<file path="src/rtl/counter_pkg.sv">
// Shared encodings for the up/down counter family: count modes, directions
// and the run/halt controller states.
package counter_pkg;

    localparam logic MODE_WRAP    = 1'b0;
    localparam logic MODE_ONESHOT = 1'b1;

    localparam logic DIR_UP   = 1'b1;
    localparam logic DIR_DOWN = 1'b0;

    typedef enum logic {
        ST_RUN  = 1'b0,
        ST_HALT = 1'b1
    } state_t;

endpackage : counter_pkg

</file>
<file path="src/rtl/mod_step.sv">
// Combinational modulo step: next count value in the requested direction and
// terminal-value detect. Also used as a digit slice by the BCD cascade.
module mod_step
    import counter_pkg::*;
#(
    parameter int unsigned     WIDTH   = 4,
    parameter longint unsigned MODULUS = 16
) (
    input  logic [WIDTH-1:0] q,
    input  logic             up_dn,
    output logic [WIDTH-1:0] q_next,
    output logic             at_tv
);

    localparam logic [WIDTH:0] TOP_EXT = (WIDTH+1)'(MODULUS - 1);

    logic [WIDTH:0] q_ext;
    logic [WIDTH:0] q_inc;
    logic [WIDTH:0] q_dec;
    logic [WIDTH:0] q_sel;
    logic           unused_msb;

    assign q_ext = {1'b0, q};
    assign q_inc = q_ext + (WIDTH+1)'(1);
    assign q_dec = q_ext - (WIDTH+1)'(1);

    always_comb begin
        at_tv = 1'b0;
        q_sel = q_ext;
        if (up_dn == DIR_UP) begin
            at_tv = (q_ext == TOP_EXT);
            q_sel = at_tv ? '0 : q_inc;
        end else begin
            at_tv = (q_ext == '0);
            q_sel = at_tv ? TOP_EXT : q_dec;
        end
    end

    // Top bit is always clear for any in-range q; kept only so the step
    // never overflows internally.
    assign unused_msb = q_sel[WIDTH];
    assign q_next     = q_sel[WIDTH-1:0];

endmodule : mod_step

</file>
<file path="src/rtl/mod_updown_counter.sv">
// Parametrised synchronous up/down modulo counter with clear, parallel load,
// wrap/one-shot modes and terminal-count / wrap / done / load-error status.
//
// state   | meaning
// ST_RUN  | counting allowed whenever en=1
// ST_HALT | one-shot reached its terminal value; q frozen until clear/load
module mod_updown_counter
    import counter_pkg::*;
#(
    parameter int unsigned     WIDTH     = 4,
    parameter longint unsigned MODULUS   = 16,
    parameter longint unsigned RESET_VAL = 0
) (
    input  logic             clk,
    input  logic             reset,
    input  logic             en,
    input  logic             up_dn,
    input  logic             mode,
    input  logic             clear,
    input  logic             load,
    input  logic [WIDTH-1:0] load_val,
    output logic [WIDTH-1:0] q,
    output logic             tc,
    output logic             wrap,
    output logic             done,
    output logic             load_err
);

    localparam logic [WIDTH:0]   MOD_EXT = (WIDTH+1)'(MODULUS);
    localparam logic [WIDTH-1:0] Q_TOP   = WIDTH'(MODULUS - 1);
    localparam logic [WIDTH-1:0] Q_RST   = WIDTH'(RESET_VAL);

    state_t           state, state_n;
    logic [WIDTH-1:0] q_n;
    logic             wrap_n;
    logic             done_n;
    logic             load_err_n;
    logic [WIDTH-1:0] step_q;
    logic             step_tv;
    logic             load_ok;

    mod_step #(
        .WIDTH   (WIDTH),
        .MODULUS (MODULUS)
    ) u_step (
        .q      (q),
        .up_dn  (up_dn),
        .q_next (step_q),
        .at_tv  (step_tv)
    );

    // Compare in WIDTH+1 bits so MODULUS = 2**WIDTH is representable.
    assign load_ok = ({1'b0, load_val} < MOD_EXT);

    assign tc = en & step_tv & (state == ST_RUN);

    always_comb begin
        state_n    = state;
        q_n        = q;
        wrap_n     = 1'b0;
        done_n     = done;
        load_err_n = 1'b0;
        if (clear) begin
            q_n     = '0;
            done_n  = 1'b0;
            state_n = ST_RUN;
        end else if (load) begin
            q_n        = load_ok ? load_val : Q_TOP;
            load_err_n = ~load_ok;
            done_n     = 1'b0;
            state_n    = ST_RUN;
        end else if (en && state == ST_RUN) begin
            if (step_tv && mode == MODE_ONESHOT) begin
                done_n  = 1'b1;
                state_n = ST_HALT;
            end else begin
                q_n    = step_q;
                wrap_n = step_tv;
            end
        end
    end

    always_ff @(posedge clk or posedge reset) begin
        if (reset) begin
            state    <= ST_RUN;
            q        <= Q_RST;
            wrap     <= 1'b0;
            done     <= 1'b0;
            load_err <= 1'b0;
        end else begin
            state    <= state_n;
            q        <= q_n;
            wrap     <= wrap_n;
            done     <= done_n;
            load_err <= load_err_n;
        end
    end

endmodule : mod_updown_counter

</file>
<file path="config.mk">
export PLATFORM = ihp-sg13g2
export DESIGN_NAME = mod_updown_counter
export DESIGN_NICKNAME = d
export VERILOG_FILES = /design/src/rtl/counter_pkg.sv /design/src/rtl/mod_step.sv /design/src/rtl/mod_updown_counter.sv
export SDC_FILE = /design/constraint.sdc
export NUM_CORES = 1
export LEC_CHECK = 0
export BUFFER_PORTS_ARGS = -buffer_cell sg13g2_buf_2
export CORE_AREA = 24 24 87 90
export DETAILED_ROUTE_END_ITERATION = 8
export DIE_AREA = 0 0 111 114
export MAX_ROUTING_LAYER = Metal4
export SYNTH_ARGS = -nofsm -noshare
export SYNTH_HDL_FRONTEND = slang
export SYNTH_SLANG_ARGS = --single-unit
</file>
<file path="constraint.sdc">
create_clock -name clk -period 1.6 [get_ports clk]
set_input_delay 0.4 -clock clk [delete_from_list [all_inputs] [get_ports clk]]
set_output_delay 0.4 -clock clk [all_outputs]
set_load 0.1 [all_outputs]
</file>
==> results of run 1 <==
[metrics by stage]
stage | instances | hold slack [ps] | instance area (um2) | utilization | total power, mW
after global placement | 63 | 327.7 | 874.5 | 0.2300 | 0.3207
after CTS | 67 | 350.1 | 909.0 | 0.2390 | 0.3972
after global routing | 67 | 362.8 | 909.0 | 0.2390 | 0.4162
final | 67 | 337.3 | 909.0 | 0.2390 | 0.3950
after detailed placement | 63 | 333.5 | 874.5 | 0.2300 | 0.3213
after floorplan | 46 | 457.9 | 720.3 | - | 0.2947
[synthesized netlist by cell type]
| master | n |
|---|---|
| sg13g2_inv_1 | 4 |
| sg13g2_xnor2_1 | 2 |
| sg13g2_a221oi_1 | 1 |
| sg13g2_and2_1 | 2 |
| sg13g2_nand3_1 | 1 |
| sg13g2_a21oi_1 | 4 |
| sg13g2_mux2_2 | 1 |
| sg13g2_nor4_2 | 1 |
| sg13g2_buf_1 | 1 |
| sg13g2_nand2b_1 | 1 |
| sg13g2_nand4_1 | 2 |
| sg13g2_tielo | 1 |
| sg13g2_and3_1 | 1 |
| sg13g2_and4_2 | 1 |
| sg13g2_nor4_1 | 1 |
| sg13g2_nor2b_1 | 3 |
| sg13g2_o21ai_1 | 7 |
| sg13g2_and4_1 | 1 |
| sg13g2_or3_1 | 1 |
| sg13g2_nor3_1 | 2 |
| sg13g2_xor2_1 | 2 |
| sg13g2_dfrbpq_1 | 6 |
[cells by family after synthesis]
logic type | count (synthesis)
xor+xnor | 4
other cells | 1
mux | 1
buf+inv | 5
simple gates | 17
compound gates | 12
flops | 6
[state kept, by name, summed over array words and instances, names as in the netlist]
signal,flops
q,4
state,1
wrap,1
[where the power goes]
part / switching, mW / internal (mW)
clock: 0.0322 / 0.0437
sequential: 0.0108 / 0.215
combinational: 0.0648 / 0.0282
total: 0.108 / 0.287
[worst max-delay path by stage]
stage / from / end / slack (ps) / cells after the start
after floorplan: q[3]$_DFFE_PP0P_ / tc / 110 / 2
after global placement: up_dn / tc / 80 / 5
after detailed placement: up_dn / tc / 40 / 5
after CTS: up_dn / tc / 40 / 5
after global routing: up_dn / tc / 8 / 5
final: up_dn / tc / 50 / 5
[routing by layer]
layer / track usage / vias to the layer above / wire length, um
Metal3: 0.03154 / 4 / 813
Metal4: 0 / 0 / 10
Metal1: - / 210 / -
Metal5: - / - / 0
Metal2: 0.05399 / 163 / 908
[worst max-delay path, cell delays in order]
cell and delay (ps):
sg13g2_buf_2 90, sg13g2_and4_2 210, sg13g2_mux2_2 120, sg13g2_and2_1 110, sg13g2_buf_2 230
[cell type report]
class / instances / area, um2 / share of cell area
inverters: 4 / 21.77 / 0.02395
tie cells: 1 / 7.258 / 0.007984
clock buffers: 4 / 34.47 / 0.03792
repair buffers: 18 / 161.5 / 0.1776
flip-flops and latches: 6 / 299.4 / 0.3293
multi-input cells: 34 / 384.7 / 0.4232
==> results, run 1 <==
- The area share of xor/xnor cells in the synthesized design is 0.08122.
- The count of H-tree levels built during CTS is 1.
- The first-pass GRT wire length is 2721 um.
- The total routing resource utilization after global routing is 0.02883.
- In the final layout, the share of cells above drive strength 1 is 0.3881.
- Synthesis produced a netlist whose cell count is 46.
- Detailed routing inserted a total of 377 vias.
- The overall die width is 111 um.
- The post-cts resize count is 0.
- The total clock buffers created by CTS is 3.
- Of the total synthesized cell area, the portion taken by AND, OR, NAND and NOR gates is 0.2690.
- In the routed layout, each cell is associated on average with a via count of 5.627.
- In this run the clock root is driven by a sg13g2_buf_2.
- The accumulated negative setup slack is 0 ps.
- The synthesis-to-finish area growth is 27.16%.
- The library cell used most frequently in the layout, excluding fill and tap cells, is sg13g2_buf_2.
- In the layout the commonest cells are sg13g2_buf_2, sg13g2_o21ai_1, sg13g2_inv_1, sg13g2_a21oi_1.
- The number of pins with negative max-slew slack in the final report was 0.
- The compound-cell area share of the yosys netlist came to 0.1599.
- The slack of the worst reg-to-reg path is 570 ps.
- For this run, the detailed router's first-pass iteration total came to 2.
- The multiplexer share of the synthesized area is 0.02792.
- The hold buffer count at cts is 0.
- Counting every sink on the clock net gives 6.
- In this run the most critical hold path is launched from state$_DFFE_PP0P_.
- After detailed routing, the number of remaining DRC violations is 0.
- The largest fanout on the critical path is 6.
- The netlist uses 22 different library cells.
- The number of antenna diodes in the final layout is 0.
- The via count of the first global-routing pass is 424.
- Buffers placed on the I/O ports in this run total 17.
- The least setup slack across all paths after layout is 51.16 ps.
- The proportion of netlist area held by the largest area contributor is 0.4112.
- The clock tree from TritonCTS is done.
- The number of filler instances in the final layout is 277.
- The critical path in this run is classified as in -> out.
- After detailed routing, the average wire length per cell comes to 25.85 um.
- The worst hold path belongs to the class reg -> reg.
- The synthesis warning total is 1.
- The final number of hold-violating endpoints is 0.
- The die covers 12650 um2.
- The tool flagged a number of max-cap violations equal to 0.
- The post-route clock skew is 3.805 ps.
- The slew at the pin closest to its max-slew limit is 254.7 ps.
- The number of antenna violations at the first check in global routing is 0.
- The placeable core region is 3803 um2.
- In this run the count of I/O pins placed on the die edge is 19.
- At the later pin of the worst-skew pair, clock insertion delay measures 140 ps.
- During tapcell insertion the tool placed 0 well taps.
- The total overflow left after global routing is 0.
- The final layout contains 79 nets.
- In this run the critical register-to-register path is captured at q[2]$_DFFE_PP0P_.
- The endpoint of the worst hold-timing path is state$_DFFE_PP0P_.
- STA classifies the critical path endpoint as an output port.
- STA puts the critical path data arrival time at 1150 ps.
- The final antenna-violating net count is 0.
- Ranked by total cell area, the synthesized netlist is headed by sg13g2_dfrbpq_1, sg13g2_o21ai_1, sg13g2_a21oi_1.
- In this run the deepest clock path goes through 2 buffers.
- The net count of the mapped netlist is 57.
- Across the VDD grid, the largest voltage drop is 2.593 mV.
- Timing analysis after detailed placement gives a worst setup slack of 42.68 ps.
- For this configuration, the core starts out at a cell density of 0.1880.
- The run finished with clean final reports.
- The die height is 114 um.
- The critical path required time is 1200 ps.
- The flop and latch count out of synthesis is 6.
- The startpoint identified for the worst register-to-register timing path is q[1]$_DFFE_PP0P_.
- In this run the static leakage power is 183.0 nW.
- The largest total area in the synthesized netlist belongs to sg13g2_dfrbpq_1.
- The half-perimeter wire length of the detailed placement result is 1455 um.
- The sequential-to-total area share from yosys stat is 0.4112.
- Setup violations remaining at the end of the flow were counted as 0.
- Routability-driven placement finished with a final weighted congestion of 0.6041.
- The worst register-to-register path has a depth of 5.
- The number of instances on the worst hold path is 2.
- The tightest slew margin relative to the limit is 0.8984.
- The detailed router finished its first iteration with 29 violations.
- The post-CTS setup buffer count is 0.
- The total wirelength of the detailed-routed design is 1732 um.
- The area of the mapped netlist is 714.9 um2.
- The element type at the critical path start is an input port.
- The max-fanout violation count was 0.
- The share of the cycle needed by the critical path after routing is 0.9680.
- The power per cell area is 434.5 nW/um2.
- The clock slew seen by the registers of the worst setup and hold paths is 40 ps.
- Static timing analysis puts the maximum clock frequency at 645.6 MHz.
- The initialized floorplan defines 16 standard-cell rows.
- Setup repair after global routing left no endpoint under its margin.
- The combinational family with the most area after synthesis is simple AND/OR/NAND/NOR gates.
- The final critical path time including I/O delays and setup is 1549 ps.
- The average footprint of a synthesized cell is 15.54 um2.
- The largest net degree at the start of global routing is 9.
(Power assumes the default switching activity.)
==> inputs of run 2 (changes only) <==
--- a/config.mk
+++ b/config.mk
@@ -7,4 +7,5 @@
 export LEC_CHECK = 0
 export BUFFER_PORTS_ARGS = -buffer_cell sg13g2_buf_2
+export CAP_MARGIN = 30
 export CORE_AREA = 24 24 87 90
 export DETAILED_ROUTE_END_ITERATION = 8
@@ -13,3 +14,4 @@
 export SYNTH_ARGS = -nofsm -noshare
 export SYNTH_HDL_FRONTEND = slang
+export SYNTH_HIERARCHICAL = 1
 export SYNTH_SLANG_ARGS = --single-unit
==> constraint.sdc (replaced) <==
create_clock -name clk -period 1.6 [get_ports clk]
set_input_delay 0.24 -clock clk [delete_from_list [all_inputs] [get_ports clk]]
set_output_delay 0.24 -clock clk [all_outputs]
set_load 0.1 [all_outputs]
==> results, run 2 <==
- The flow ran to the end, and the final reports show no timing, DRC or antenna violations.
- The slack of the worst reg-to-reg path is 420 ps.
- The Metal2 routed wirelength after detailed routing is 875 um.
- The starting density of the core is 0.1927.
- Counting every net in the synthesized netlist gives 60.
- The critical register-to-register path endpoint is q[1]$_DFFE_PP0P_.
- The area of the mapped netlist is 733.0 um2.
- The routed length on Metal4 is 0 um.
- The highest signal layer in the routed design is Metal3.
- The via count of the first global-routing pass is 376.
- Setup repair after global routing left no endpoint under its margin.
- Entering global routing, the biggest net connects 9 pins.
- Clock skew on the completed layout was measured at 2.877 ps.
- The data arrival time at the worst-slack endpoint is 1080 ps.
- The worst pin sits at a relative slew slack of 0.8918.
- The clock tree from TritonCTS is done.
- Clock latency on the worst-skew pair, taken at its later pin, is 140 ps.
- Leaving out fill and tap cells, the most frequent cells in the layout are sg13g2_buf_2, sg13g2_a21oi_1, sg13g2_dfrbpq_1.
- The worst setup path is launched from a flip-flop.
- The detail route stage leaves a number of antenna-violating nets equal to 0.
- The first detailed-routing pass ran for 3 iterations.
- The detailed-route wire length per cell is 23.51 um.
- In the post-synthesis netlist, the biggest area contributors are sg13g2_dfrbpq_1, sg13g2_mux2_1, sg13g2_xnor2_1.
- After detailed routing, the total wire length is 1622 um.
- The detailed router finished its first iteration with 32 violations.
- More flip-flops sit in one register than any other, and that register is q.
- The start of the worst register-to-register path is q[1]$_DFFE_PP0P_.
- The final critical path time including I/O delays and setup is 1318 ps.
- The commonest cells after synthesis are sg13g2_a21oi_1, sg13g2_dfrbpq_1, sg13g2_nand2_1.
- The largest registers in the layout are q x4, state x1, wrap x1.
- The number of pins with negative max-slew slack in the final report came to 0.
- The hold buffer count at cts is 0.
- The antenna cell count is 0.
- Max-cap violations in this run came to 0.
- The completed layout was analyzed and its total power is 0.4181 mW.
- The average footprint of a synthesized cell is 14.96 um2.
- The post-detailed-route DRC marker count is 0.
- The worst setup path is captured at an output port.
- Clock-pin slew was measured on the worst setup and hold paths at 40 ps.
- Buffers added to address setup during post-CTS repair amount to 0.
- The startpoint of the worst setup timing path is q[1]$_DFFE_PP0P_.
- The CTS root buffer is sg13g2_buf_2.
- From synthesis to final layout, the design area changed by 25.25%.
- The fraction of the core area covered by cells at the end of the flow is 0.2414.
- IR analysis of the VDD net gives a maximum drop of 1.017 mV.
- The slew at the pin closest to its max-slew limit is 271.3 ps.
- The register with the most flip-flops in the layout has 4 of them.
- No sink is reached through more buffers than the 2 on the longest clock path.
- Leaving out fill and tap cells, the most frequent cell in the layout is sg13g2_buf_2.
- The number of antenna violations at the first check in global routing is 0.
- In this run the power density over the cells is 455.4 nW/um2.
- The critical path required time is 1360 ps.
- The total clock buffers created by CTS is 3.
- The gate count of the mapped netlist is 49.
- In this run the worst setup path terminates at tc.
- The netlist uses 18 different library cells.
- The proportion of netlist area held by the largest area contributor is 0.4010.
- The number of vias per cell is 5.000.
- Summed over all instances, the cell type with the most area after synthesis is sg13g2_dfrbpq_1.
- The routed length on Metal3 is 746 um.
- In the synthesized netlist the dominant register cell turns out to be sg13g2_dfrbpq_1.
- The maximum clock frequency is 759.0 MHz.
- The initialized floorplan defines 16 standard-cell rows.
- For this run, the number of Yosys warnings is 4.
- In the final design database the tool counted 82 nets.
- At the end of routability-driven placement, the weighted congestion stood at 0.5922.
- The count of H-tree levels built during CTS is 1.
- The share of the cycle needed by the critical path after routing is 0.8235.
- The placeable core region is 3803 um2.
- The final number of hold-violating endpoints is 0.
- The max-fanout violation count is 0.
- The number of primary I/O pins is 19.
- For this run, the register share of the synthesized area comes to 0.4010.
- The remaining global-route overflow is 0.
- Summed over all cells, the static leakage comes to 180.9 nW.
- The post-cts resize count is 0.
- Tap insertion was completed with 0 tapcells.
- The accumulated negative setup slack is 0 ps.
- For this design, the sink count on the clock tree is 6.
- The die is 111 um wide.
- The path category of the worst min-delay check is in -> reg.
- The largest fanout on the critical path is 7.
- The length in cells of the worst reg-to-reg path is 5.
- The critical setup path kind is reg -> out.
- The vias after detailed routing is 345.
- The number of port buffers is 17.
- The first global-routing pass estimated 2419 um of wire.
- The die height is 114 um.
- The overall die area is 12650 um2.
- The share of final-layout standard cells stronger than drive strength 1 is 0.3478.
- For this run, the total global-route usage over all layers was measured as 0.02723.
- The total of endpoints with negative setup slack in the final report is 0.
- The flop and latch count out of synthesis is 6.
==> run 2: cell count changes after synthesis, moves of 2 or more <==
cell | before | now
sg13g2_nand2_1 | 0 | 5
sg13g2_nor2_1 | 0 | 2
sg13g2_a21oi_1 | 4 | 6
sg13g2_o21ai_1 | 7 | 2
sg13g2_xor2_1 | 2 | 0
sg13g2_mux2_1 | 0 | 4
sg13g2_xnor2_1 | 2 | 4
sg13g2_nand2b_1 | 1 | 4
==> run 2: stage by stage <==
step | worst slack (ps) | hold WS, ps | instance area (um2) | std cells
floorplan | 68.02 | 359.5 | 736.6 | 49
global placement | 396.9 | 289.1 | 890.9 | 66
detailed placement | 360.5 | 299.8 | 890.9 | 66
CTS | 257.0 | 289.7 | 918.1 | 69
global route | 157.9 | 305.1 | 918.1 | 69
finish | 282.4 | 291.7 | 918.1 | 69
==> run 2: cell type report <==
type	instances	area, um2
repair buffers	18	161.5
clock buffers	3	27.22
fillers	282	2885
multi-input cells	37	406.4
inverters	4	21.77
tie cells	1	7.258
flip-flops and latches	6	293.9
==> run 2: worst max-delay path, stage by stage, from the launching register on <==
cell and delay [ps]:
sg13g2_dfrbpq_1 260, sg13g2_nand4_1 180, sg13g2_o21ai_1 140, sg13g2_inv_1 60, sg13g2_nor2_2 70, sg13g2_buf_2 220
==> run 2: logic make-up (layout without fill, tap and decap cells) <==
kind of cell / Yosys count / count (layout) / share of synthesized area
multiplexers: 4 / 4 / 0.09901
AND/OR/NAND/NOR: 21 / 21 / 0.2723
XOR/XNOR: 4 / 4 / 0.07921
buffers and inverters: 5 / 25 / 0.03960
other: 1 / 1 / 0.009901
flip-flops: 6 / 6 / 0.4010
AO/OA/AOI/OAI: 8 / 8 / 0.09901
==> run 2: how the worst min path moves through the flow <==
| stage | from | to | slack [ps] | cells after the start |
|---|---|---|---|---|
| after global routing | en | state$_DFFE_PP0P_ | 310 | 3 |
| after CTS | en | state$_DFFE_PP0P_ | 290 | 3 |
| after floorplan | en | state$_DFFE_PP0P_ | 360 | 2 |
| after detailed placement | state$_DFFE_PP0P_ | state$_DFFE_PP0P_ | 300 | 2 |
| final | en | state$_DFFE_PP0P_ | 290 | 3 |
| after global placement | state$_DFFE_PP0P_ | state$_DFFE_PP0P_ | 290 | 2 |
==> run 2: where the power goes <==
part           internal (mW)  switching, mW  total [mW]
registers              0.217         0.0110       0.228
logic                 0.0401         0.0814       0.122
clock network         0.0367         0.0312      0.0681
==> run 2: layer usage <==
layer / track usage / vias to the layer above
Metal3: 0.03154 / 0
Metal4: 0 / 0
Metal5: - / -
Metal2: 0.04859 / 142
Metal1: - / 203
==> inputs of run 3 (changes only) <==
clock period = 1.1 ns   (was 1.6 ns; I/O delays follow)
==> results, run 3 (same netlist as run 2, synthesis figures left out) <==
- The flow ran to the end, and the final reports show no timing, DRC or antenna violations.
- Summed over all cells, the static leakage comes to 176.1 nW.
- The number of flip-flops under the largest register name is 4.
- Setup slack on the worst reg-to-reg path comes out at 30 ps.
- The violation count after the first detailed-routing iteration is 24.
- The most numerous cell type found on the critical path is sg13g2_o21ai_1.
- The number of port buffers is 17.
- The fraction of the core area covered by cells at the end of the flow is 0.2662.
- After clock tree synthesis, the repair step resized 0 gates.
- After layout, the design draws a total of 0.6440 mW.
- The number of sinks handled by clock tree synthesis is 6.
- On the critical path, the stage with the largest delay is an instance of sg13g2_dfrbpq_2.
- For this run, the top clock speed supported by timing is 935.1 MHz.
- At the pin with the least slew margin, the transition time is 266.0 ps.
- The total wirelength of the detailed-routed design is 1741 um.
- In the final layout, the share of cells above drive strength 1 is 0.3544.
- Broken down by cell family, the worst path's largest delay share belongs to compound AO/OA/AOI/OAI gates.
- The floorplan step defined a die boundary enclosing 12650 um2.
- Ranked by flip-flop count, first place goes to q.
- After detailed routing, the average wire length per cell comes to 22.04 um.
- After routing, the total negative slack on setup checks comes to 0 ps.
- Walking the worst path, the cells encountered are nand4_1 > o21ai_1 > and2_2 > o21ai_1 > mux2_1.
- The number of vias per cell is 4.722.
- The layout has 277 filler cells.
- Clock skew on the completed layout was measured at 5.536 ps.
- Tap insertion was completed with 0 tapcells.
- The number of placement rows is 16.
- The post-CTS setup buffer count is 0.
- The critical path required time is 1120 ps.
- The CTS root buffer is sg13g2_buf_2.
- In this run the remaining antenna-violating nets after routing total 0.
- The number of primary I/O pins is 19.
- At the end of routability-driven placement, the weighted congestion stood at 0.5922.
- The number of max-capacitance violations reported is 0.
- The core region is 3803 um2.
- The commonest non-fill, non-tap cell in the layout is sg13g2_buf_2.
- The largest registers in the layout are q x4, state x1, wrap x1.
- The clock slew seen by the registers of the worst setup and hold paths is 40 ps.
- Summed over all nets, wire length on Metal4 after detailed routing comes to 3 um.
- The synthesis-to-finish area growth is 38.12%.
- The worst setup path is of the reg -> reg kind.
- In this run the worst hold path is classified as in -> reg.
- The half-perimeter wire length of the detailed placement result is 1535 um.
- The final number of hold-violating endpoints is 0.
- The final critical path time including I/O delays and setup is 1069 ps.
- The number of pins with negative max-slew slack in the final report is 0.
- The overall die width is 111 um.
- Setup violations remaining at the end of the flow were counted as 0.
- The Metal2 routed wirelength after detailed routing is 971 um.
- In this run the worst path has a maximum fanout of 4.
- The count of H-tree levels built during CTS is 1.
- In the routed design, unresolved DRC markers number 0.
- The data arrival time at the worst-slack endpoint is 1090 ps.
- Measured along the y axis, the die boundary spans 114 um.
- The clock passes through at most 2 buffers.
- The library cells used most frequently in the layout, excluding fill and tap cells, are sg13g2_buf_2, sg13g2_buf_1, sg13g2_a21oi_1.
- The remaining global-route overflow is 0.
- The worst ir drop on vdd is 2.755 mV.
- Together, buffers and inverters on the worst path number 0.
- Power spread over the standard cell area amounts to 636.0 nW/um2.
- The vias after detailed routing is 373.
- The tightest slew margin relative to the limit is 0.8939.
- The total routing resource utilization after global routing is 0.02929.
- The largest net degree at the start of global routing is 9.
- The insertion delay to the later sink of the worst-skew pair is 150 ps.
- The via count of the first global-routing pass is 438.
- The first global-routing pass estimated 2700 um of wire.
- The worst setup path is launched from a flip-flop.
- TritonCTS built the clock tree.
- The initial utilization of the core area, before any placement, comes to 0.1927.
- The routed length on Metal3 is 766 um.
- Dividing the final minimum period by the clock period gives 0.9722.
- Hold repair after CTS inserted 0 buffers.
- The number of antenna violations at the first check in global routing was 0.
- The number of antenna diodes in the final layout is 0.
- The first detailed-routing pass took 2 iterations.
- The max-fanout violation count is 0.
- Setup repair after global routing could not meet its margin everywhere.
- On the worst path, the slowest cell contributes a delay of 200 ps.
- Buffers inserted during clock tree synthesis total 3.
- In the final design database the tool counted 91 nets.
- The endpoint type of the worst setup path is a flip-flop.
run 3: cell types whose count changed in the layout (fill, tap and decap cells not counted):
cell             change
sg13g2_buf_1        +10
sg13g2_dfrbpq_2      +4
sg13g2_buf_2         -1
sg13g2_dfrbpq_1      -4
sg13g2_buf_8         +1
run 3: worst paths after layout:
check | endpoint | cells after the start | start
setup / recovery | q[1]$_DFFE_PP0P_ | 5 | q[0]$_DFFE_PP0P_
hold / removal | state$_DFFE_PP0P_ | 3 | en
setup reg to reg | q[1]$_DFFE_PP0P_ | 5 | q[0]$_DFFE_PP0P_
hold reg to reg | state$_DFFE_PP0P_ | 2 | state$_DFFE_PP0P_
max in group asynchronous | q[1]$_DFFE_PP0P_ | 2 | reset
min in group asynchronous | q[3]$_DFFE_PP0P_ | 2 | reset
run 3: worst min-delay path, delay by kind of cell:
kind            cells  cell delay (ps)
simple gates        1               30
compound gates      1               70
buf+inv             1               60
run 3: layout make-up:
type	count	area [um2]	area share
Multi-Input combinational cell	37	406.4	0.4014
Sequential cell	6	301.2	0.2975
Timing Repair Buffer	27	241.3	0.2383
Clock buffer	4	34.47	0.03405
Inverter	4	21.77	0.02151
Tie cell	1	7.258	0.007168
run 3: where the power goes:
group	switching, mW	internal (mW)	total (mW)
sequential	0.00993	0.320	0.330
combinational	0.132	0.0698	0.202
clock	0.0479	0.0636	0.112
run 3: metal layers:
layer	global-route usage	part of all wire
Metal4	0	0.0017
Metal2	0.05399	0.56
Metal3	0.03268	0.44
Metal5	-	0
run 3: metrics by stage:
| stage | hold slack [ps] | instances | setup WS, ps | cell area, um2 |
|---|---|---|---|---|
| after floorplan | 284.5 | 49 | -217.1 | 743.9 |
| after detailed placement | 310.1 | 74 | -10.83 | 970.7 |
| final | 223.6 | 79 | 30.54 | 1012 |
| after global routing | 214.0 | 79 | -106.6 | 1012 |
| after global placement | 289.0 | 74 | 27.09 | 970.7 |
| after CTS | 221.9 | 78 | 13.33 | 1005 |
